Note: the PDK is modified. The flow below ran on ASAP7 with modified .lib files, in which the cells' delays, pin capacitances and power were randomly rescaled. The results are therefore not those of the original ASAP7. The other PDK files (.lef, .gds, wire RC) are unchanged.

<file path="src/rtl/sequenciador_rodadas_memoria_pkg.sv">
// rtl/sequenciador_rodadas_memoria_pkg.sv - state codes and playback timing defaults for the round sequencer
package sequenciador_pkg;

  // Default playback timing at a 1 kHz clock
  localparam int LED_ON_PADRAO  = 500;
  localparam int LED_OFF_PADRAO = 250;
  localparam int CNT_W_PADRAO   = 10;

  // State codes are visible on db_estado, so they are fixed, not tool-chosen
  typedef enum logic [3:0] {
    INICIAL    = 4'h0,
    PREPARA    = 4'h1,
    MOSTRA     = 4'h2,
    APAGA      = 4'h3,
    PROX_LED   = 4'h4,
    INICIA_JOG = 4'h5,
    ESPERA     = 4'h6,
    REGISTRA   = 4'h7,
    COMPARA    = 4'h8,
    PROX_JOG   = 4'h9,
    PROX_ROD   = 4'hA,
    FIM_GANHOU = 4'hC,
    FIM_PERDEU = 4'hD,
    FIM_TMO    = 4'hE
  } estado_t;

endpackage

</file>
<file path="src/rtl/sequenciador_rodadas_memoria_temporizador_led.sv">
// rtl/sequenciador_rodadas_memoria_temporizador_led.sv - clearable saturating up-counter with terminal-count flag
module temporizador_led #(
  parameter int CNT_W = 10
) (
  input  logic             clk_i,
  input  logic             rst_i,
  input  logic             zera_i,
  input  logic             conta_i,
  input  logic [CNT_W-1:0] limite_i,
  output logic             fim_o
);

  localparam logic [CNT_W-1:0] MAXIMO = '1;

  logic [CNT_W-1:0] valor_q, valor_d;

  // Clear has priority; counting stops at all-ones instead of wrapping
  always_comb begin
    valor_d = valor_q;
    if (zera_i) begin
      valor_d = '0;
    end else if (conta_i && (valor_q != MAXIMO)) begin
      valor_d = valor_q + 1'b1;
    end
  end

  // Counter register
  always_ff @(posedge clk_i or posedge rst_i) begin
    if (rst_i) begin
      valor_q <= '0;
    end else begin
      valor_q <= valor_d;
    end
  end

  assign fim_o = (valor_q == limite_i);

endmodule

</file>
<file path="src/rtl/sequenciador_rodadas_memoria.sv">
// rtl/sequenciador_rodadas_memoria.sv - memory game round sequencer FSM; TIMEOUT_EN enables the player move timeout
module sequenciador_rodadas_memoria
  import sequenciador_pkg::*;
#(
  parameter int LED_ON_CICLOS  = LED_ON_PADRAO,
  parameter int LED_OFF_CICLOS = LED_OFF_PADRAO,
  parameter int CNT_W          = CNT_W_PADRAO
) (
  input  logic       clock,
  input  logic       reset,
  input  logic       jogar,
  input  logic       tem_jogada,
  input  logic       igualE,
  input  logic       enderecoIgual,
  input  logic       fimS,
  input  logic       fim_timeout,
  output logic       zeraE,
  output logic       contaE,
  output logic       zeraS,
  output logic       contaS,
  output logic       zeraR,
  output logic       regR,
  output logic       zeraT,
  output logic       contaT,
  output logic       controla_leds,
  output logic       pronto,
  output logic       ganhou,
  output logic       perdeu,
  output logic       deu_timeout,
  output logic [3:0] db_estado
);

  localparam logic [CNT_W-1:0] LIMITE_ON  = CNT_W'(LED_ON_CICLOS - 1);
  localparam logic [CNT_W-1:0] LIMITE_OFF = CNT_W'(LED_OFF_CICLOS - 1);

  estado_t          estado_q, estado_d;
  logic             tmr_zera, tmr_conta, tmr_fim;
  logic [CNT_W-1:0] tmr_limite;

`ifndef TIMEOUT_EN
  logic unused_fim_timeout;
  assign unused_fim_timeout = fim_timeout;
`endif

  // Timer restarts at every state change so each visit to MOSTRA/APAGA starts from zero
  assign tmr_zera   = (estado_d != estado_q);
  assign tmr_conta  = (estado_q == MOSTRA) || (estado_q == APAGA);
  assign tmr_limite = (estado_q == MOSTRA) ? LIMITE_ON : LIMITE_OFF;

  temporizador_led #(
    .CNT_W(CNT_W)
  ) u_temporizador (
    .clk_i   (clock),
    .rst_i   (reset),
    .zera_i  (tmr_zera),
    .conta_i (tmr_conta),
    .limite_i(tmr_limite),
    .fim_o   (tmr_fim)
  );

  // State register
  always_ff @(posedge clock or posedge reset) begin
    if (reset) begin
      estado_q <= INICIAL;
    end else begin
      estado_q <= estado_d;
    end
  end

  // Next-state and Moore output decode
  always_comb begin
    estado_d      = estado_q;
    zeraE         = 1'b0;
    contaE        = 1'b0;
    zeraS         = 1'b0;
    contaS        = 1'b0;
    zeraR         = 1'b0;
    regR          = 1'b0;
    zeraT         = 1'b0;
    contaT        = 1'b0;
    controla_leds = 1'b0;
    pronto        = 1'b0;
    ganhou        = 1'b0;
    perdeu        = 1'b0;
    deu_timeout   = 1'b0;
    case (estado_q)
      INICIAL: begin
        if (jogar) estado_d = PREPARA;
      end
      PREPARA: begin
        zeraE    = 1'b1;
        zeraS    = 1'b1;
        zeraR    = 1'b1;
        zeraT    = 1'b1;
        estado_d = MOSTRA;
      end
      MOSTRA: begin
        controla_leds = 1'b1;
        if (tmr_fim) estado_d = APAGA;
      end
      APAGA: begin
        if (tmr_fim) estado_d = enderecoIgual ? INICIA_JOG : PROX_LED;
      end
      PROX_LED: begin
        contaE   = 1'b1;
        estado_d = MOSTRA;
      end
      INICIA_JOG: begin
        zeraE    = 1'b1;
        zeraT    = 1'b1;
        estado_d = ESPERA;
      end
      ESPERA: begin
`ifdef TIMEOUT_EN
        contaT = 1'b1;
        if (tem_jogada) begin
          estado_d = REGISTRA;
        end else if (fim_timeout) begin
          estado_d = FIM_TMO;
        end
`else
        if (tem_jogada) estado_d = REGISTRA;
`endif
      end
      REGISTRA: begin
        regR     = 1'b1;
        estado_d = COMPARA;
      end
      COMPARA: begin
        if (!igualE) begin
          estado_d = FIM_PERDEU;
        end else if (!enderecoIgual) begin
          estado_d = PROX_JOG;
        end else if (fimS) begin
          estado_d = FIM_GANHOU;
        end else begin
          estado_d = PROX_ROD;
        end
      end
      PROX_JOG: begin
        contaE   = 1'b1;
        zeraT    = 1'b1;
        estado_d = ESPERA;
      end
      PROX_ROD: begin
        contaS   = 1'b1;
        zeraE    = 1'b1;
        zeraR    = 1'b1;
        estado_d = MOSTRA;
      end
      FIM_GANHOU: begin
        ganhou = 1'b1;
        pronto = 1'b1;
        if (jogar) estado_d = PREPARA;
      end
      FIM_PERDEU: begin
        perdeu = 1'b1;
        pronto = 1'b1;
        if (jogar) estado_d = PREPARA;
      end
`ifdef TIMEOUT_EN
      FIM_TMO: begin
        deu_timeout = 1'b1;
        pronto      = 1'b1;
        if (jogar) estado_d = PREPARA;
      end
`endif
      default: begin
        estado_d = INICIAL;
      end
    endcase
  end

  assign db_estado = estado_q;

endmodule
</file>
<file path="config.mk">
export PLATFORM = asap7
export DESIGN_NAME = sequenciador_rodadas_memoria
export DESIGN_NICKNAME = d
export VERILOG_FILES = /design/src/rtl/sequenciador_rodadas_memoria_pkg.sv /design/src/rtl/sequenciador_rodadas_memoria_temporizador_led.sv /design/src/rtl/sequenciador_rodadas_memoria.sv
export SDC_FILE = /design/constraint.sdc
export NUM_CORES = 1
export LEC_CHECK = 0
export ABC_AREA = 1
export CORE_ASPECT_RATIO = 0.5
export CORE_MARGIN = 1
export CORE_UTILIZATION = 56
export CORNER = TC
export CTS_BUF_LIST = BUFx8_ASAP7_75t_R
export CTS_CLUSTER_DIAMETER = 20
export DETAILED_ROUTE_END_ITERATION = 7
export DONT_BUFFER_PORTS = 1
export PLACE_DENSITY = 0.77
export SLEW_MARGIN = 10
export SYNTH_ARGS = -nofsm -noshare
export SYNTH_HDL_FRONTEND = slang
export SYNTH_SLANG_ARGS = --single-unit
export TC_NLDM_LIB_FILES = /design/modified/asap7sc7p5t_AO_RVT_TT_nldm_211120.lib /design/modified/asap7sc7p5t_INVBUF_RVT_TT_nldm_220122.lib /design/modified/asap7sc7p5t_OA_RVT_TT_nldm_211120.lib /design/modified/asap7sc7p5t_SIMPLE_RVT_TT_nldm_211120.lib /design/modified/asap7sc7p5t_SEQ_RVT_TT_nldm_220123.lib
</file>
<file path="constraint.sdc">
# times in ps, capacitances in fF
create_clock -name clock -period 600 [get_ports clock]
set_input_delay 90 -clock clock [delete_from_list [all_inputs] [get_ports clock]]
set_output_delay 90 -clock clock [all_outputs]
set_load 0.5 [all_outputs]
</file>
<file path="asap7_excerpts/config.mk">
# Excerpt of asap7/config.mk
# The design's config.mk overrides what is set with ?=.
export DONT_USE_CELLS          = *x1p*_ASAP7* *xp*_ASAP7*
export DONT_USE_CELLS          += SDF* ICG*
export MIN_ROUTING_LAYER       ?= M2
export MIN_CLK_ROUTING_LAYER   ?= M4
export MAX_ROUTING_LAYER       ?= M7
</file>
<file path="asap7_excerpts/tech.lef">
# Excerpt of asap7/lef/asap7_tech_1x_201209.lef
LAYER M1
  TYPE ROUTING ;
  DIRECTION VERTICAL ;
  PITCH 0.036 ;
  WIDTH 0.018 ;
END M1
LAYER M2
  TYPE ROUTING ;
  DIRECTION HORIZONTAL ;
  WIDTH 0.018 ;
  PITCH 0.045 0.036 ;
END M2
LAYER M3
  TYPE ROUTING ;
  DIRECTION VERTICAL ;
  PITCH 0.036 ;
  WIDTH 0.018 ;
END M3
LAYER M4
  TYPE ROUTING ;
  DIRECTION HORIZONTAL ;
  PITCH 0.048 ;
  WIDTH 0.024 ;
END M4
LAYER M5
  TYPE ROUTING ;
  DIRECTION VERTICAL ;
  PITCH 0.048 ;
  WIDTH 0.024 ;
END M5
LAYER M6
  TYPE ROUTING ;
  DIRECTION HORIZONTAL ;
  PITCH 0.064 ;
  WIDTH 0.032 ;
END M6
LAYER M7
  TYPE ROUTING ;
  DIRECTION VERTICAL ;
  PITCH 0.064 ;
  WIDTH 0.032 ;
  TYPE ROUTING ;
  DIRECTION VERTICAL ;
END M7
# Excerpt of asap7/lef/asap7sc7p5t_28_R_1x_220121a.lef
SITE asap7sc7p5t
  CLASS CORE ;
  SIZE 0.054 BY 0.270 ;
END asap7sc7p5t
</file>
<file path="asap7_excerpts/setRC.tcl">
# Excerpt of asap7/setRC.tcl
# kohm/um and fF/um, for estimates until the routed wires are extracted.
set_layer_rc -layer M2 -resistance 4.62311E-02 -capacitance 1.84542E-01
set_layer_rc -layer M3 -resistance 3.63251E-02 -capacitance 1.53955E-01
set_layer_rc -layer M4 -resistance 2.03083E-02 -capacitance 1.89434E-01
set_layer_rc -layer M5 -resistance 1.93005E-02 -capacitance 1.71593E-01
set_layer_rc -layer M6 -resistance 1.18619E-02 -capacitance 1.76146E-01
set_layer_rc -layer M7 -resistance 1.25311E-02 -capacitance 1.47030E-01
set_wire_rc -signal -resistance 3.23151E-02 -capacitance 1.73323E-01
set_wire_rc -clock -resistance 5.13971E-02 -capacitance 1.44549E-01
</file>
<file path="asap7_excerpts/modified/cells.lib">
/* modified .lib: these are not the original PDK's values */
/* An excerpt, not the whole library; the values are the modified ones that the flow read. Cells:
   for some kinds of gate, the type with the most instances after synthesis of the first run. Some
   cells of the worst setup path after layout of the first run are included. Some of that path's
   arcs have their delay table, with only the index points near the path's slews and loads. Of an
   arc's conditions, only those that set its delay on the path are kept. Further tables are
   examples, with their first few index points only. Units and nominal conditions, the same in each
   file, are given once. Everything else is left out. */
/* /design/modified/asap7sc7p5t_AO_RVT_TT_nldm_211120.lib (modified) */
library (asap7sc7p5t_AO_RVT_TT_nldm_211120) {
  delay_model : table_lookup;
  capacitive_load_unit (1,ff);
  leakage_power_unit : "1pW";
  time_unit : "1ps";
  voltage_unit : "1V";
  input_threshold_pct_fall : 50;
  input_threshold_pct_rise : 50;
  nom_voltage : 0.7;
  output_threshold_pct_fall : 50;
  output_threshold_pct_rise : 50;
  slew_lower_threshold_pct_fall : 10;
  slew_lower_threshold_pct_rise : 10;
  slew_upper_threshold_pct_fall : 90;
  slew_upper_threshold_pct_rise : 90;
  lu_table_template (delay_template_7x7_x1) {
    variable_1 : input_net_transition;
    variable_2 : total_output_net_capacitance;
  }
  cell (AOI21x1_ASAP7_75t_R) {
    area : 0.11664;
    leakage_power () {
      value : 74.9058;
    }
    pin (Y) {
      direction : output;
      function : "(!A1 * !B) + (!A2 * !B)";
      timing () {
        related_pin : "A1";
        timing_sense : negative_unate;
        timing_type : combinational;
        cell_rise (delay_template_7x7_x1) {
          index_1 ("5, 10");
          index_2 ("0.36, 0.72, 1.44");
          values ( \
            "12.336, 14.643, 19.0758", \
            "14.2189, 16.504, 20.9634" \
          );
        }
      }
    }
    pin (A1) {
      direction : input;
      capacitance : 1.2794;
      rise_capacitance : 1.26365;
      fall_capacitance : 1.2794;
    }
    pin (A2) {
      direction : input;
      capacitance : 1.10778;
      rise_capacitance : 1.10778;
      fall_capacitance : 1.10683;
    }
    pin (B) {
      direction : input;
      capacitance : 1.30453;
      rise_capacitance : 1.30453;
      fall_capacitance : 1.30226;
    }
  }
}
/* /design/modified/asap7sc7p5t_INVBUF_RVT_TT_nldm_220122.lib (modified) */
library (asap7sc7p5t_INVBUF_RVT_TT_nldm_211120) {
  lu_table_template (delay_template_7x7_x1) {
    variable_1 : input_net_transition;
    variable_2 : total_output_net_capacitance;
  }
  power_lut_template (power_template_7x7_x1) {
    variable_1 : input_transition_time;
    variable_2 : total_output_net_capacitance;
  }
  cell (BUFx12f_ASAP7_75t_R) {
    area : 0.26244;
    leakage_power () {
      value : 507.498;
    }
    pin (Y) {
      direction : output;
      function : "A";
    }
    pin (A) {
      direction : input;
      capacitance : 3.39718;
      rise_capacitance : 3.39718;
      fall_capacitance : 3.39504;
    }
  }
  cell (BUFx6f_ASAP7_75t_R) {
    area : 0.1458;
    pin (Y) {
      direction : output;
      function : "A";
      timing () {
        related_pin : "A";
        timing_sense : positive_unate;
        timing_type : combinational;
        cell_fall (delay_template_7x7_x1) {
          index_1 ("80, 160");
          index_2 ("5.76, 11.52, 23.04");
          values ( \
            "65.5549, 72.5405, 84.4697", \
            "85.4087, 93.0467, 105.516" \
          );
        }
      }
    }
    pin (A) {
      direction : input;
      capacitance : 1.74416;
      rise_capacitance : 1.74245;
      fall_capacitance : 1.74416;
    }
  }
  cell (INVx1_ASAP7_75t_R) {
    area : 0.04374;
    leakage_power () {
      value : 23.0215;
    }
    pin (Y) {
      direction : output;
      function : "!A";
      timing () {
        related_pin : "A";
        timing_sense : negative_unate;
        timing_type : combinational;
        cell_rise (delay_template_7x7_x1) {
          index_1 ("5, 10, 20");
          index_2 ("0.72, 1.44");
          values ( \
            "6.76901, 9.64443", \
            "8.52537, 11.3836", \
            "11.3613, 14.9632" \
          );
        }
      }
      internal_power () {
        related_pin : "A";
        rise_power (power_template_7x7_x1) {
          index_1 ("5, 10");
          index_2 ("0.72, 1.44, 2.88");
          values ( \
            "0.161696, 0.165927, 0.168785", \
            "0.154595, 0.158587, 0.159809" \
          );
        }
      }
    }
    pin (A) {
      direction : input;
      capacitance : 0.632327;
      rise_capacitance : 0.632327;
      fall_capacitance : 0.63204;
    }
  }
}
/* /design/modified/asap7sc7p5t_OA_RVT_TT_nldm_211120.lib (modified) */
library (asap7sc7p5t_OA_RVT_TT_nldm_211120) {
  lu_table_template (delay_template_7x7_x1) {
    variable_1 : input_net_transition;
    variable_2 : total_output_net_capacitance;
  }
  cell (OAI21x1_ASAP7_75t_R) {
    area : 0.11664;
    leakage_power () {
      value : 103.663;
    }
    pin (Y) {
      direction : output;
      function : "(!A1 * !A2) + (!B)";
      timing () {
        related_pin : "A2";
        timing_sense : negative_unate;
        timing_type : combinational;
        cell_rise (delay_template_7x7_x1) {
          index_1 ("20, 40");
          index_2 ("1.44, 2.88, 5.76, 11.52");
          values ( \
            "24.0922, 31.9985, 47.6703, 78.8264", \
            "29.9767, 39.0716, 55.1527, 86.5668" \
          );
        }
      }
    }
    pin (A1) {
      direction : input;
      capacitance : 1.1569;
      rise_capacitance : 1.1569;
      fall_capacitance : 1.14093;
    }
    pin (A2) {
      direction : input;
      capacitance : 0.990597;
      rise_capacitance : 0.990597;
      fall_capacitance : 0.990519;
    }
    pin (B) {
      direction : input;
      capacitance : 1.30072;
      rise_capacitance : 1.29849;
      fall_capacitance : 1.30072;
    }
  }
}
/* /design/modified/asap7sc7p5t_SIMPLE_RVT_TT_nldm_211120.lib (modified) */
library (asap7sc7p5t_SIMPLE_RVT_TT_nldm_211120) {
  lu_table_template (delay_template_7x7_x1) {
    variable_1 : input_net_transition;
    variable_2 : total_output_net_capacitance;
  }
  power_lut_template (power_template_7x7_x1) {
    variable_1 : input_transition_time;
    variable_2 : total_output_net_capacitance;
  }
  cell (AND2x2_ASAP7_75t_R) {
    area : 0.08748;
    leakage_power () {
      value : 77.8887;
    }
    pin (Y) {
      direction : output;
      function : "(A * B)";
    }
    pin (A) {
      direction : input;
      capacitance : 0.608991;
      rise_capacitance : 0.608991;
      fall_capacitance : 0.59233;
    }
    pin (B) {
      direction : input;
      capacitance : 0.663166;
      rise_capacitance : 0.662791;
      fall_capacitance : 0.663166;
    }
  }
  cell (AND3x2_ASAP7_75t_R) {
    area : 0.10206;
    pin (Y) {
      direction : output;
      function : "(A * B * C)";
      timing () {
        related_pin : "A";
        timing_sense : positive_unate;
        timing_type : combinational;
        cell_rise (delay_template_7x7_x1) {
          index_1 ("40, 80, 160");
          index_2 ("1.44, 2.88");
          values ( \
            "41.9145, 46.7221", \
            "51.5147, 56.4659", \
            "64.9377, 70.1049" \
          );
        }
      }
    }
    pin (A) {
      direction : input;
      capacitance : 0.743977;
      rise_capacitance : 0.742349;
      fall_capacitance : 0.743977;
    }
    pin (B) {
      direction : input;
      capacitance : 0.694014;
      rise_capacitance : 0.694014;
      fall_capacitance : 0.679605;
    }
    pin (C) {
      direction : input;
      capacitance : 0.735984;
      rise_capacitance : 0.735984;
      fall_capacitance : 0.720551;
    }
  }
  cell (NAND2x1_ASAP7_75t_R) {
    area : 0.08748;
    leakage_power () {
      value : 69.339;
    }
    pin (Y) {
      direction : output;
      function : "(!A) + (!B)";
    }
    pin (A) {
      direction : input;
      capacitance : 1.34665;
      rise_capacitance : 1.34665;
      fall_capacitance : 1.2974;
    }
    pin (B) {
      direction : input;
      capacitance : 1.34685;
      rise_capacitance : 1.34483;
      fall_capacitance : 1.34685;
    }
  }
  cell (NAND2x2_ASAP7_75t_R) {
    area : 0.1458;
    pin (Y) {
      direction : output;
      function : "(!A) + (!B)";
      timing () {
        related_pin : "A";
        timing_sense : negative_unate;
        timing_type : combinational;
        cell_rise (delay_template_7x7_x1) {
          index_1 ("20, 40");
          index_2 ("1.44, 2.88");
          values ( \
            "19.5576, 23.3625", \
            "26.488, 31.6043" \
          );
        }
      }
    }
    pin (A) {
      direction : input;
      capacitance : 2.61399;
      rise_capacitance : 2.61399;
      fall_capacitance : 2.51265;
    }
    pin (B) {
      direction : input;
      capacitance : 2.77375;
      rise_capacitance : 2.77187;
      fall_capacitance : 2.77375;
    }
  }
  cell (NOR2x1_ASAP7_75t_R) {
    area : 0.08748;
    leakage_power () {
      value : 30.3632;
    }
    pin (Y) {
      direction : output;
      function : "(!A * !B)";
      internal_power () {
        related_pin : "B";
        rise_power (power_template_7x7_x1) {
          index_1 ("5, 10, 20");
          index_2 ("0.72, 1.44, 2.88");
          values ( \
            "0.305629, 0.311618, 0.315922", \
            "0.295939, 0.305156, 0.307712", \
            "0.289286, 0.294197, 0.299653" \
          );
        }
      }
    }
    pin (A) {
      direction : input;
      capacitance : 1.15156;
      rise_capacitance : 1.1083;
      fall_capacitance : 1.15156;
    }
    pin (B) {
      direction : input;
      capacitance : 1.16976;
      rise_capacitance : 1.16976;
      fall_capacitance : 1.16692;
    }
  }
  cell (NOR3x1_ASAP7_75t_R) {
    area : 0.16038;
    pin (Y) {
      direction : output;
      function : "(!A * !B * !C)";
      timing () {
        related_pin : "A";
        timing_sense : negative_unate;
        timing_type : combinational;
        cell_fall (delay_template_7x7_x1) {
          index_1 ("5, 10, 20");
          index_2 ("1.44, 2.88");
          values ( \
            "13.7224, 19.7329", \
            "15.6565, 21.7123", \
            "19.8206, 25.9583" \
          );
        }
      }
    }
    pin (A) {
      direction : input;
      capacitance : 1.51322;
      rise_capacitance : 1.51322;
      fall_capacitance : 1.50967;
    }
    pin (B) {
      direction : input;
      capacitance : 1.46994;
      rise_capacitance : 1.41102;
      fall_capacitance : 1.46994;
    }
    pin (C) {
      direction : input;
      capacitance : 1.42048;
      rise_capacitance : 1.35533;
      fall_capacitance : 1.42048;
    }
  }
  cell (TIEHIx1_ASAP7_75t_R) {
    area : 0.04374;
    leakage_power () {
      value : 0.455953;
    }
    pin (H) {
      direction : output;
      function : "1";
    }
  }
  cell (XOR2x2_ASAP7_75t_R) {
    area : 0.16038;
    leakage_power () {
      value : 112.469;
    }
    pin (Y) {
      direction : output;
      function : "(A * !B) + (!A * B)";
      timing () {
        related_pin : "A";
        timing_sense : negative_unate;
        timing_type : combinational;
        when : "B";
        cell_rise (delay_template_7x7_x1) {
          index_1 ("20, 40, 80");
          index_2 ("5.76, 11.52, 23.04");
          values ( \
            "58.6876, 73.4668, 102.011", \
            "65.1651, 79.9175, 108.442", \
            "74.4027, 89.1378, 117.684" \
          );
        }
      }
    }
    pin (A) {
      direction : input;
      capacitance : 1.16946;
      rise_capacitance : 1.06572;
      fall_capacitance : 1.16946;
    }
    pin (B) {
      direction : input;
      capacitance : 1.23448;
      rise_capacitance : 1.23448;
      fall_capacitance : 1.22471;
    }
  }
}
/* /design/modified/asap7sc7p5t_SEQ_RVT_TT_nldm_220123.lib (modified) */
library (asap7sc7p5t_SEQ_RVT_TT_nldm_220123) {
  lu_table_template (delay_template_7x7) {
    variable_1 : input_net_transition;
    variable_2 : total_output_net_capacitance;
  }
  power_lut_template (passive_power_template_7x1) {
    variable_1 : input_transition_time;
  }
  cell (DFFASRHQNx1_ASAP7_75t_R) {
    area : 0.37908;
    leakage_power () {
      value : 184.675;
    }
    pin (QN) {
      direction : output;
      function : "IQN";
      timing () {
        related_pin : "CLK";
        timing_sense : non_unate;
        timing_type : rising_edge;
        cell_fall (delay_template_7x7) {
          index_1 ("10, 20, 40");
          index_2 ("2.88, 5.76");
          values ( \
            "102.039, 121.914", \
            "107.013, 126.892", \
            "115.401, 135.286" \
          );
        }
      }
    }
    pin (CLK) {
      direction : input;
      capacitance : 0.536963;
      rise_capacitance : 0.536963;
      fall_capacitance : 0.534871;
      internal_power () {
        when : "(!D * !RESETN * !SETN * !QN)";
        rise_power (passive_power_template_7x1) {
          index_1 ("5, 10, 20");
          values ( \
            "0.493976, 0.4886, 0.479572" \
          );
        }
      }
    }
    pin (D) {
      direction : input;
      capacitance : 0.651548;
      rise_capacitance : 0.651548;
      fall_capacitance : 0.648156;
    }
    pin (RESETN) {
      direction : input;
      capacitance : 0.858156;
      rise_capacitance : 0.858156;
      fall_capacitance : 0.855296;
    }
    pin (SETN) {
      direction : input;
      capacitance : 1.25216;
      rise_capacitance : 1.2496;
      fall_capacitance : 1.25216;
    }
    ff (IQN,IQNN) {
      clear : "!SETN";
      clocked_on : "CLK";
      next_state : "!D";
      preset : "!RESETN";
    }
  }
}
</file>
The following results are with the modified .lib, not the original.
* The excerpt's cells in the synthesized netlist of the first run
** Instances and area
- INVx1 :: count 29, area 1.268 um^2
- NOR2x1 :: count 20, area 1.750 um^2
- DFFASRHQNx1 :: count 14, area 5.307 um^2
- AND2x2 :: count 12, area 1.050 um^2
- AND3x2 :: count 10, area 1.021 um^2
- NAND2x1 :: count 10, area 0.875 um^2
- OAI21x1 :: count 9, area 1.050 um^2
- XOR2x2 :: count 7, area 1.123 um^2
- NAND2x2 :: count 7, area 1.021 um^2
- AOI21x1 :: count 4, area 0.467 um^2
- BUFx12f :: count 2, area 0.525 um^2
- NOR3x1 :: count 2, area 0.321 um^2
- BUFx6f :: count 1, area 0.146 um^2
- TIEHIx1 :: count 1, area 0.044 um^2
- types not in the excerpt (13) :: count 37, area 4.330 um^2
- total :: count 165, area 20.295 um^2

* Cell delays on the worst setup path of the routed design of the first run
Loads are pin plus wire capacitance. Wire resistance can move a delay away from a plain table lookup.
** Start of the path
- Path type :: reg-to-reg
- Clock arrival at the launching flip-flop :: 80.9 ps
** Arcs
- DFFASRHQNx1 :: pins CLK->QN, edges rise->fall, input wire delay 0.0 ps, slew at the input 23.5 ps, output load 5.32 fF, arc delay 125.1 ps, arrival at the output 206.0 ps
- BUFx6f :: pins A->Y, edges fall->fall, input wire delay 0.1 ps, slew at the input 82.2 ps, output load 12.67 fF, arc delay 73.6 ps, arrival at the output 279.7 ps
- AND2x4 :: pins B->Y, edges fall->fall, input wire delay 1.5 ps, slew at the input 38.4 ps, output load 6.69 fF, arc delay 37.3 ps, arrival at the output 318.5 ps
- NAND2x2 :: pins A->Y, edges fall->rise, input wire delay 1.5 ps, slew at the input 24.0 ps, output load 2.78 fF, arc delay 24.6 ps, arrival at the output 344.6 ps
- NOR2x1 :: pins B->Y, edges rise->fall, input wire delay 0.5 ps, slew at the input 30.6 ps, output load 1.73 fF, arc delay 22.8 ps, arrival at the output 367.9 ps
- OAI21x1 :: pins A2->Y, edges fall->rise, input wire delay 0.1 ps, slew at the input 28.9 ps, output load 3.05 fF, arc delay 36.0 ps, arrival at the output 404.1 ps
- AND2x2 :: pins B->Y, edges rise->rise, input wire delay 0.1 ps, slew at the input 50.2 ps, output load 1.69 fF, arc delay 35.9 ps, arrival at the output 440.1 ps
- NOR3x1 :: pins A->Y, edges rise->fall, input wire delay 0.2 ps, slew at the input 15.9 ps, output load 2.15 fF, arc delay 21.0 ps, arrival at the output 461.2 ps
- XOR2x2 :: pins A->Y, edges fall->rise, input wire delay 0.3 ps, slew at the input 33.7 ps, output load 9.26 fF, arc delay 71.1 ps, arrival at the output 532.6 ps
- AND3x2 :: pins A->Y, edges rise->rise, input wire delay 1.9 ps, slew at the input 60.3 ps, output load 1.01 fF, arc delay 45.3 ps, arrival at the output 579.8 ps
** End of the path
- Data arrival time :: 580.0 ps
- Data required time :: 657.5 ps
- Setup slack :: 77.5 ps

The following results are with the modified .lib, not the original.
==> results.sh, run 1 <==
export IMPL_status="complete, no violations"
export IMPL_grt_max_degree=15
export IMPL_internal_power_uw=115.7
export IMPL_worstSkewPairLatency_ps=81
export IMPL_grt_pass1_vias=1256
export IMPL_critPathSlowestCell="DFFASRHQNx1"
export IMPL_via_per_inst=6.103
export IMPL_postSynthAreaPerCell_um2=0.1230
export IMPL_async_flop_share_pct=100.0
export IMPL_cp_arrival_ps=580
export IMPL_yosysWarnings=1
export IMPL_worstSetupPathType="reg -> reg"
export IMPL_critPathMaxStageDelay_ps=125
export IMPL_syn_inst=165
export IMPL_core_um2=34.34
export IMPL_die_w_um=10.51
export IMPL_setup_tns_ps=0
export IMPL_cp_top_family="simple AND/OR/NAND/NOR gates"
export IMPL_slew_violations=0
export IMPL_grt_use_m4_pct=3.512
export IMPL_switching_power_uw=92.68
export IMPL_ant_nets=0
export IMPL_placed_area_um2=21.37
export IMPL_setup_viol=0
export IMPL_grt_util_m2_pct=12.15
export IMPL_tritoncts="done"
export IMPL_routed_wl_um=320
export IMPL_rows=15
export IMPL_grt_pass1_wl_um=544
export IMPL_synth_top_area_share_pct=26.15
export IMPL_cp_cell_sequence="BUFx6f > AND2x4 > NAND2x2 > NOR2x1 > OAI21x1 > AND2x2 > NOR3x1 > XOR2x2 > AND3x2"
export IMPL_dieArea_um2=65.78
export IMPL_min_period_ps=522.5
export IMPL_finalPower_uw=208.4
export IMPL_gr_total_overflow=0
export IMPL_grt_setup_unrepaired="false"
export IMPL_p_leak_uw=0.009861
export IMPL_post_dp_hpwl_um=259.7
export IMPL_clockBufferDepth=2
export IMPL_htree_levels=1
export IMPL_hold_violations=0
export IMPL_relSlewSlack_pct=51.30
export IMPL_start_util_pct=59.11
export IMPL_timing_rr_end="u_temporizador.valor_q[4]$_DFFE_PP0P_"
export IMPL_end_kind="flop"
export IMPL_seqPwrFrac_pct=22.1
export IMPL_drive_gt1_share_pct=33.33
export IMPL_min_path_type="in -> async"
export IMPL_max_clock_freq_ghz=1.914
export IMPL_critPathMaxFanout=10
export IMPL_final_area_um2=22.03
export IMPL_finalCritPeriodShare_pct=87.08
export IMPL_busiest_layer="M3"
export IMPL_p_clk_share_pct=15.7
export IMPL_synth_flop_cell="DFFASRHQNx1"
export IMPL_synth_distinct_cells=27
export IMPL_path_clk_slew_ps=24
export IMPL_crit_buf_inv=1
export IMPL_first_pass_iters=2
export IMPL_max_cap_violations=0
export IMPL_groute_usage_overall_pct=6.651
export IMPL_io_pins=25
export IMPL_numPortBuffers=0
export IMPL_yosysTopAreaCell="DFFASRHQNx1"
export IMPL_cts_resized_gates=0
export IMPL_via_count=1300
export IMPL_synth_seq_cells=14
export IMPL_max_vdd_ir_drop_uv=1908
export IMPL_worstRegToRegCells=9
export IMPL_antenna_cells=0
export IMPL_pwr_share_comb_pct=62.2
export IMPL_start_kind="flop"
export IMPL_power_density_nw_per_um2=9460
export IMPL_worst_pin_slew_ps=155.8
export IMPL_drc=0
export IMPL_die_y_um=6.257
export IMPL_post_drt_wl_per_cell_um=1.502
export IMPL_area_delta_synth_final_pct=8.551
export IMPL_grt_use_m3_pct=15.01
export IMPL_cts_setup_buffers=0
export IMPL_clock_sinks=14
export IMPL_cp_required_ps=657
export IMPL_synth_area_um2=20.30
export IMPL_skew_ps=3.098
export IMPL_worstReg2RegStart="db_estado[3]$_DFF_PP0_"
export IMPL_reg2reg_slack_ps=77
export IMPL_place_gp_congestion=0.5143
export IMPL_final_net_count=192
export IMPL_synth_area_leaders="DFFASRHQNx1, NOR2x1, NOR2x2"
export IMPL_cts_made_buffers=3
export IMPL_switching_share_pct=44.47
export IMPL_clock_root_buffer="BUFx8"
export IMPL_synth_seq_area_share_pct=26.15
export IMPL_drt_initial_drc_count=34
export IMPL_whs_ps=28.85
-- area by class of cell --
class / count / area, µm²
Fill cell: 199 / 12.31
Multi-Input combinational cell: 112 / 12.48
Inverter: 32 / 1.604
Sequential cell: 14 / 5.307
Timing Repair Buffer: 5 / 0.4811
Clock buffer: 3 / 0.5249
Tap cell: 30 / 0.8748
Clock inverter: 1 / 0.05832
Tie cell: 16 / 0.6998
-- synth_stat cells (2+ instances only) --
library cell / count
INVx1: 29
NOR2x1: 20
DFFASRHQNx1: 14
AND2x2: 12
AND3x2: 10
NAND2x1: 10
AND3x1: 9
NOR2x2: 9
OAI21x1: 9
NAND2x2: 7
XOR2x2: 7
AO21x1: 4
AOI21x1: 4
NAND3x1: 4
AND2x4: 2
BUFx12f: 2
BUFx2: 2
NOR3x1: 2
-- flip-flops by register name, summed over array words and instances (netlist names) --
signal	count
u_temporizador.valor_q	10
db_estado	4
-- how the worst max path moves through the flow --
| stage | startpoint | to | slack [ps] | cells after the start |
|---|---|---|---|---|
| final | db_estado[3]$_DFF_PP0_ | u_temporizador.valor_q[4]$_DFFE_PP0P_ | 77 | 9 |
| after global routing | db_estado[3]$_DFF_PP0_ | u_temporizador.valor_q[4]$_DFFE_PP0P_ | 67 | 9 |
| after CTS | db_estado[3]$_DFF_PP0_ | u_temporizador.valor_q[4]$_DFFE_PP0P_ | 78 | 9 |
| after detailed placement | db_estado[3]$_DFF_PP0_ | u_temporizador.valor_q[4]$_DFFE_PP0P_ | 79 | 9 |
| after global placement | db_estado[3]$_DFF_PP0_ | u_temporizador.valor_q[2]$_DFFE_PP0P_ | 84 | 9 |
| after floorplan | db_estado[0]$_DFF_PP0_ | u_temporizador.valor_q[0]$_DFFE_PP0P_ | 128 | 10 |
-- cells in the final DEF (no fill, tap or decap), types with 2 or more instances in the layout --
| cell type | netlist | routed |
|---|---|---|
| INVx1 | 29 | 29 |
| OAI21x1 | 9 | 9 |
| AND2x2 | 12 | 12 |
| BUFx3 | 0 | 3 |
| NAND2x2 | 7 | 7 |
| DFFASRHQNx1 | 14 | 14 |
| AO21x1 | 4 | 4 |
| AOI21x1 | 4 | 4 |
| AND3x2 | 10 | 10 |
| NOR2x2 | 9 | 9 |
| NOR3x1 | 2 | 2 |
| NAND3x1 | 4 | 4 |
| TIELOx1 | 1 | 2 |
| XOR2x2 | 7 | 7 |
| BUFx8 | 0 | 3 |
| AND2x4 | 2 | 2 |
| NAND2x1 | 10 | 10 |
| AND3x1 | 9 | 9 |
| TIEHIx1 | 1 | 14 |
| NOR2x1 | 20 | 20 |
-- power groups by stage --
stage	sequential [µW]	clock (µW)	combinational, µW
3_5_place_dp	47.2	0	130
5_1_grt	46.3	34.3	135
4_1_cts	46.1	33.2	130
3_3_place_gp	47.2	0	129
2_1_floorplan	48.6	0	126
6_report	46.1	32.7	130
-- logic make-up (layout without fill, tap and decap cells) --
kind of cell,after synthesis,count (layout),synth area share [%]
buffers and inverters,37,41,11.93
AND/OR/NAND/NOR,86,86,45.19
AO/OA/AOI/OAI,19,19,10.78
other,2,16,0.4310
XOR/XNOR,7,7,5.532
flip-flops,14,14,26.15
-- routing by layer --
metal / wire [µm] / share of wire (%) / vias up
M7: 0 / 0 / -
M6: 0 / 0 / 0
M5: 10 / 3.1 / 0
M4: 35 / 11 / 13
M3: 160 / 50 / 60
M2: 113 / 35 / 705
M1: - / - / 522
-- per-stage QoR --
| step | setup WS [ps] | cells | util [%] |
|---|---|---|---|
| after CTS | 78.27 | 213 | 64.16 |
| after detailed placement | 78.66 | 208 | 62.25 |
| after global placement | 84.25 | 208 | 62.25 |
| after global routing | 66.59 | 213 | 64.16 |
| after floorplan | 127.9 | 179 | - |
| final | 77.49 | 213 | 64.16 |
-- what timing repair did --
item / CTS / global route
endpoints found under the hold margin: 8 / 0
setup endpoints to repair: 0 / 0
hold buffers: 1 / 0
(Power assumes the default switching activity.)
==> run 2: changes to the inputs <==
Settings changed: GPL_TIMING_DRIVEN from default to 0.
The following results are with the modified .lib, not the original.
==> run 2 against run 1 <==
  * Non-clock buffer count up 1
  * Power is 3.6% higher
  * Count of clock-buffer cells in the layout unchanged
  * Maximum frequency grew 5.0%
  * Sequential share of layout area fell by 0.44 points
  * Largest power group unchanged
  * Cell count rose by 0.47%
  * Register-to-register slack gained 25 ps
  * Global-route usage decreased by 0.23 points
  * Via count shrank 3.5%
  * Core utilization grew 1.2 points
  * First-iteration DRC count decreased by 97%
==> results.sh, run 2 (synthesis results as in run 1) <==
export IMPL_status="complete, no violations"
export IMPL_max_vdd_ir_drop_uv=2040
export IMPL_setup_tns_ps=0
export IMPL_worstSetupPathType="reg -> reg"
export IMPL_grt_pass1_wl_um=518
export IMPL_register_area_um2=5.307
export IMPL_finalCritPeriodShare_pct=82.93
export IMPL_grt_max_degree=15
export IMPL_max_flop_register="u_temporizador.valor_q"
export IMPL_first_pass_iters=2
export IMPL_cts_resized_gates=0
export IMPL_die_w_um=10.51
export IMPL_ant_nets=0
export IMPL_drt_initial_drc_count=1
export IMPL_largest_reg_flops=10
export IMPL_start_util_pct=59.11
export IMPL_area_delta_synth_final_pct=10.56
export IMPL_fill_cells=178
export IMPL_p_leak_uw=0.01035
export IMPL_seqPwrFrac_pct=22.1
export IMPL_via_count=1255
export IMPL_pwr_share_comb_pct=62.8
export IMPL_post_dp_hpwl_um=260.5
export IMPL_die_y_um=6.257
export IMPL_min_period_ps=497.6
export IMPL_max_clock_freq_ghz=2.010
export IMPL_min_path_type="in -> async"
export IMPL_hold_violations=0
export IMPL_cp_required_ps=658
export IMPL_placed_area_um2=21.78
export IMPL_path_clk_slew_ps=23
export IMPL_switching_power_uw=94.00
export IMPL_cts_made_buffers=3
export IMPL_numPortBuffers=0
export IMPL_switching_share_pct=43.52
export IMPL_fin_util_pct=65.35
export IMPL_p_clk_share_pct=15.1
export IMPL_final_net_count=193
export IMPL_start_kind="flop"
export IMPL_max_cap_violations=0
export IMPL_dieArea_um2=65.78
export IMPL_gr_total_overflow=0
export IMPL_io_pins=25
export IMPL_whs_ps=27.67
export IMPL_worstSkewPairLatency_ps=81
export IMPL_grt_setup_unrepaired="false"
export IMPL_cp_common_cell="NOR2x1"
export IMPL_clock_sinks=14
export IMPL_slew_violations=0
export IMPL_final_area_um2=22.44
export IMPL_end_kind="flop"
export IMPL_routed_wl_um=309
export IMPL_clockBufferDepth=2
export IMPL_clock_root_buffer="BUFx8"
export IMPL_antenna_cells=0
export IMPL_final_common_cell="INVx1"
export IMPL_drive_gt1_share_pct=33.70
export IMPL_drc=0
export IMPL_cp_arrival_ps=555
export IMPL_critPathMaxStageDelay_ps=151
export IMPL_power_density_nw_per_um2=9626
export IMPL_relSlewSlack_pct=53.31
export IMPL_final_cell_mix="INVx1, NOR2x1, DFFASRHQNx1, TIEHIx1, AND2x2"
export IMPL_core_um2=34.34
export IMPL_cp_cell_sequence="INVx3 > NAND2x1 > NOR2x1 > NOR3x1 > AOI21x1 > NOR2x1 > OAI21x1 > NOR2x2 > AND3x2"
export IMPL_multiInputGateArea_um2=12.48
export IMPL_internal_power_uw=122.0
export IMPL_critPathSlowestCell="DFFASRHQNx1"
export IMPL_critPathMaxFanout=10
export IMPL_grt_pass1_vias=1180
export IMPL_worst_pin_slew_ps=149.4
export IMPL_via_per_inst=5.864
export IMPL_groute_usage_overall_pct=6.419
export IMPL_post_drt_wl_per_cell_um=1.444
export IMPL_tritoncts="done"
export IMPL_place_gp_congestion=0.5309
export IMPL_setup_viol=0
export IMPL_htree_levels=1
export IMPL_rows=15
export IMPL_skew_ps=2.476
[run 2: worst max-delay path, delay by kind of cell (launching register included)]
kind | cells | cell delay (ps)
DFF | 1 | 151
and+or+nand+nor | 6 | 221
AOI/OAI and AO/OA | 2 | 55
buffers and inverters | 1 | 44
[run 2: power by group through the flow]
stage	Combinational, µW	Sequential (µW)	Clock (µW)
after CTS	136	47.7	33.1
after detailed placement	136	48.9	0
after floorplan	126	48.6	0
final	136	47.7	32.7
after global placement	136	48.8	0
after global routing	141	47.9	34.2
[run 2: timing repair]
action / 4_1_cts / 5_1_grt
hold endpoints to repair: 14 / 0
hold buffers: 1 / 0
setup buffers: 0 / 0
[run 2: layout make-up]
cell class | instances | share of cell area [%]
clock inverter | 1 | 0.2599
multi-input combinational | 112 | 55.62
tap | 30 | 3.899
tie | 16 | 3.119
inverter | 32 | 7.148
timing repair buffer | 1 | 0.3249
clock buffer | 3 | 2.339
buffer | 5 | 3.639
sequential | 14 | 23.65
[run 2: metal layers]
metal  routed length (µm)  up-vias  GRT usage (%)  share of wire (%)
M3                    144       54          13.36                 47
M1                      -      524              -                  -
M7                      0        -              0                  0
M2                    116      663          12.34                 38
M5                     14        0          2.372                4.5
M4                     33       14          3.327                 11
M6                      0        0              0                  0
[run 2: final timing paths]
check / startpoint / to / slack [ps] / cells after the start
min: reset / u_temporizador.valor_q[6]$_DFFE_PP0P_ / 28 / 2
max reg2reg: db_estado[2]$_DFF_PP0_ / u_temporizador.valor_q[8]$_DFFE_PP0P_ / 102 / 9
max in group asynchronous: reset / u_temporizador.valor_q[0]$_DFFE_PP0P_ / 539 / 2
min in group clock: jogar / db_estado[3]$_DFF_PP0_ / 44 / 4
max: db_estado[2]$_DFF_PP0_ / u_temporizador.valor_q[8]$_DFFE_PP0P_ / 102 / 9
min reg2reg: u_temporizador.valor_q[7]$_DFFE_PP0P_ / u_temporizador.valor_q[7]$_DFFE_PP0P_ / 119 / 2
[run 2: through the flow]
step           power [µW]  cells  worst slack [ps]
6_report            216.0    214             102.4
5_1_grt             222.9    214             80.28
4_1_cts             217.3    214             97.82
3_5_place_dp        184.8    209             97.21
3_3_place_gp        184.7    209             98.43
2_1_floorplan       174.9    179             127.9
==> run 3: changes to the inputs <==
Settings changed: ABC_AREA 1 to 0, CORE_ASPECT_RATIO 0.5 to default, PLACE_DENSITY 0.77 to 0.8.
Clock period 600 ps to 450 ps, I/O delays scaled along.
The following results are with the modified .lib, not the original.
==> run 3 against run 2 <==
  * The run now ends with negative setup slack unresolved
  * Hold slack worse by 21 ps
  * Non-clock buffer count up 6
  * Clock power up 27%
  * Core utilization up 6.0 points
  * First-iteration DRC count rose to 60 times the previous value
  * Combinational power down 98%
  * Via count up 6.4%
  * Register-to-register slack worse by 170 ps
  * Cell count down 7.9%
  * Count of clock-buffer cells in the layout unchanged
  * Synthesized cell count down 18%
  * Sequential power down 9.6%
  * Largest cell class unchanged
==> results.sh, run 3 <==
export IMPL_slew_violations=0
export IMPL_post_dp_hpwl_um=240
export IMPL_start_util_pct=59.81
export IMPL_async_flop_share_pct=100.0
export IMPL_min_period_ps=514.4
export IMPL_min_path_type="in -> async"
export IMPL_clock_root_buffer="BUFx8"
export IMPL_cp_arrival_ps=571
export IMPL_status="finished with violations"
export IMPL_tritoncts="done"
export IMPL_grt_max_degree=15
export IMPL_stdcell_count=197
export IMPL_max_vdd_ir_drop_uv=3162
export IMPL_grt_use_m3_pct=15.42
export IMPL_max_flop_register="u_temporizador.valor_q"
export IMPL_end_kind="flop"
export IMPL_synth_seq_area_share_pct=32.36
export IMPL_p_clk_share_pct=47.3
export IMPL_area_delta_synth_final_pct=19.29
export IMPL_drive_gt1_share_pct=33.33
export IMPL_io_pins=25
export IMPL_max_cap_violations=0
export IMPL_antenna_cells=0
export IMPL_drt_initial_drc_count=60
export IMPL_hold_violations=0
export IMPL_htree_levels=1
export IMPL_synth_area_leaders="DFFASRHQNx1, AND3x1, NOR2x1"
export IMPL_largest_reg_flops=10
export IMPL_switching_power_uw=16.06
export IMPL_worstSetupPathType="reg -> reg"
export IMPL_finalCritPeriodShare_pct=114.3
export IMPL_timing_rr_end="u_temporizador.valor_q[2]$_DFFE_PP0P_"
export IMPL_post_drt_wl_per_cell_um=1.711
export IMPL_rows=19
export IMPL_relSlewSlack_pct=59.63
export IMPL_worstSkewPairLatency_ps=80
export IMPL_busiest_layer="M2"
export IMPL_reg2reg_slack_ps=-64
export IMPL_critPathMaxFanout=5
export IMPL_place_gp_congestion=0.4969
export IMPL_synth_area_um2=16.40
export IMPL_internal_power_uw=71.45
export IMPL_violations="negative setup slack"
export IMPL_gr_total_overflow=0
export IMPL_yosysTopAreaCell="DFFASRHQNx1"
export IMPL_drc=0
export IMPL_cp_required_ps=506
export IMPL_worstRegToRegCells=7
export IMPL_path_clk_slew_ps=22
export IMPL_max_clock_freq_ghz=1.944
export IMPL_synth_distinct_cells=32
export IMPL_synth_top_area_share_pct=32.36
export IMPL_pwr_share_comb_pct=3.5
export IMPL_switching_share_pct=18.35
export IMPL_groute_usage_overall_pct=7.672
export IMPL_via_count=1335
export IMPL_ant_nets=0
export IMPL_power_density_nw_per_um2=4473
export IMPL_synth_flop_cell="DFFASRHQNx1"
export IMPL_dp_cells=187
export IMPL_worst_pin_slew_ps=129.2
export IMPL_routed_wl_um=337
export IMPL_cts_made_buffers=3
export IMPL_yosysMostFrequentCell="DFFASRHQNx1"
export IMPL_clock_sinks=14
export IMPL_clockBufferDepth=2
export IMPL_final_net_count=169
export IMPL_setup_viol=10
export IMPL_start_kind="flop"
export IMPL_synth_seq_cells=14
export IMPL_core_um2=27.43
export IMPL_setup_tns_ps=-564.7
export IMPL_yosysWarnings=1
export IMPL_dieArea_um2=54.94
export IMPL_final_cell_mix="DFFASRHQNx1, TIEHIx1, AND3x1"
export IMPL_die_y_um=7.412
export IMPL_die_w_um=7.412
export IMPL_setup_slack_ps=-64.38
export IMPL_seqPwrFrac_pct=49.2
export IMPL_grt_util_m2_pct=16.36
export IMPL_syn_inst=135
export IMPL_via_per_inst=6.777
export IMPL_skew_ps=2.544
export IMPL_first_pass_iters=3
export IMPL_worstReg2RegStart="db_estado[2]$_DFF_PP0_"
export IMPL_grt_setup_unrepaired="true"
export IMPL_grt_pass1_vias=1212
export IMPL_grt_pass1_wl_um=558
export IMPL_numPortBuffers=0
export IMPL_synth_common_cells="DFFASRHQNx1, AND3x1, INVx1, NOR2x1, AND2x2"
export IMPL_grt_use_m4_pct=2.558
export IMPL_postSynthAreaPerCell_um2=0.1215
export IMPL_p_leak_uw=0.01069
-- run 3: stage by stage --
| stage | instance area [µm²] | util (%) | hold slack, ps | power [µW] | setup WS (ps) |
|---|---|---|---|---|---|
| after floorplan | 17.19 | - | 63.80 | 47.11 | -56.31 |
| after global placement | 18.30 | 66.72 | 67.97 | 47.25 | -76.50 |
| after detailed placement | 18.30 | 66.72 | 68.06 | 47.26 | -79.61 |
| after CTS | 19.46 | 70.97 | 7.822 | 87.81 | -61.64 |
| after global routing | 19.57 | 71.35 | 7.931 | 89.46 | -77.98 |
| final | 19.57 | 71.35 | 6.859 | 87.52 | -64.38 |
-- run 3: worst max path at each step --
stage / startpoint / to / slack [ps] / cells past startpoint
after floorplan: db_estado[2]$_DFF_PP0_ / u_temporizador.valor_q[2]$_DFFE_PP0P_ / -56 / 7
after global placement: db_estado[2]$_DFF_PP0_ / u_temporizador.valor_q[2]$_DFFE_PP0P_ / -76 / 7
after detailed placement: db_estado[1]$_DFF_PP0_ / u_temporizador.valor_q[2]$_DFFE_PP0P_ / -80 / 6
after CTS: db_estado[2]$_DFF_PP0_ / u_temporizador.valor_q[2]$_DFFE_PP0P_ / -62 / 7
after global routing: db_estado[2]$_DFF_PP0_ / u_temporizador.valor_q[2]$_DFFE_PP0P_ / -78 / 7
final: db_estado[2]$_DFF_PP0_ / u_temporizador.valor_q[2]$_DFFE_PP0P_ / -64 / 7
-- run 3: logic make-up after synthesis --
| group | synth area share [%] |
|---|---|
| buf+inv | 8.089 |
| xor+xnor | 2.933 |
| compound gates | 15.47 |
| other cells | 0.5333 |
| simple gates | 40.62 |
| flops | 32.36 |
-- run 3: metal layers --
| metal | wire, µm | vias up | part of all wire [%] |
|---|---|---|---|
| M7 | 0 | - | 0 |
| M6 | 0 | 0 | 0 |
| M5 | 18 | 0 | 5.3 |
| M4 | 38 | 19 | 11 |
| M3 | 165 | 102 | 49 |
| M2 | 114 | 708 | 34 |
| M1 | - | 506 | - |
-- run 3: layout make-up --
| cell class | instances | area, µm² |
|---|---|---|
| Tie cell | 16 | 0.6998 |
| Clock buffer | 3 | 0.5249 |
| Timing Repair Buffer | 6 | 0.5540 |
| Buffer | 6 | 0.6707 |
| Multi-Input combinational cell | 99 | 9.973 |
| Tap cell | 38 | 1.108 |
| Fill cell | 162 | 7.859 |
| Inverter | 15 | 0.7290 |
| Sequential cell | 14 | 5.307 |
-- run 3: repair_timing --
action / in CTS / in global routing
endpoints found under the hold margin: 14 / 0
setup buffers: 3 / 2
pin swaps: 5 / 1
setup endpoints to repair: 12 / 12
hold buffers: 1 / 0
cloned: 2 / 0
resized for setup: 2 / 1
-- run 3: power by group through the flow --
stage	registers [µW]	logic (µW)	clock network [µW]
final	43.1	3.04	41.4
after global placement	44.5	2.78	0
after CTS	43.1	2.97	41.7
after detailed placement	44.5	2.79	0
after global routing	43.1	3.23	43.2
after floorplan	44.5	2.65	0
-- run 3: worst max-delay path: stages (launching register included) --
cell,delay (ps)
DFFASRHQNx1,131
BUFx6f,69
AND5x2,32
AO32x2,64
AOI21x1,43
OA211x2,57
AND4x2,50
OA211x2,42
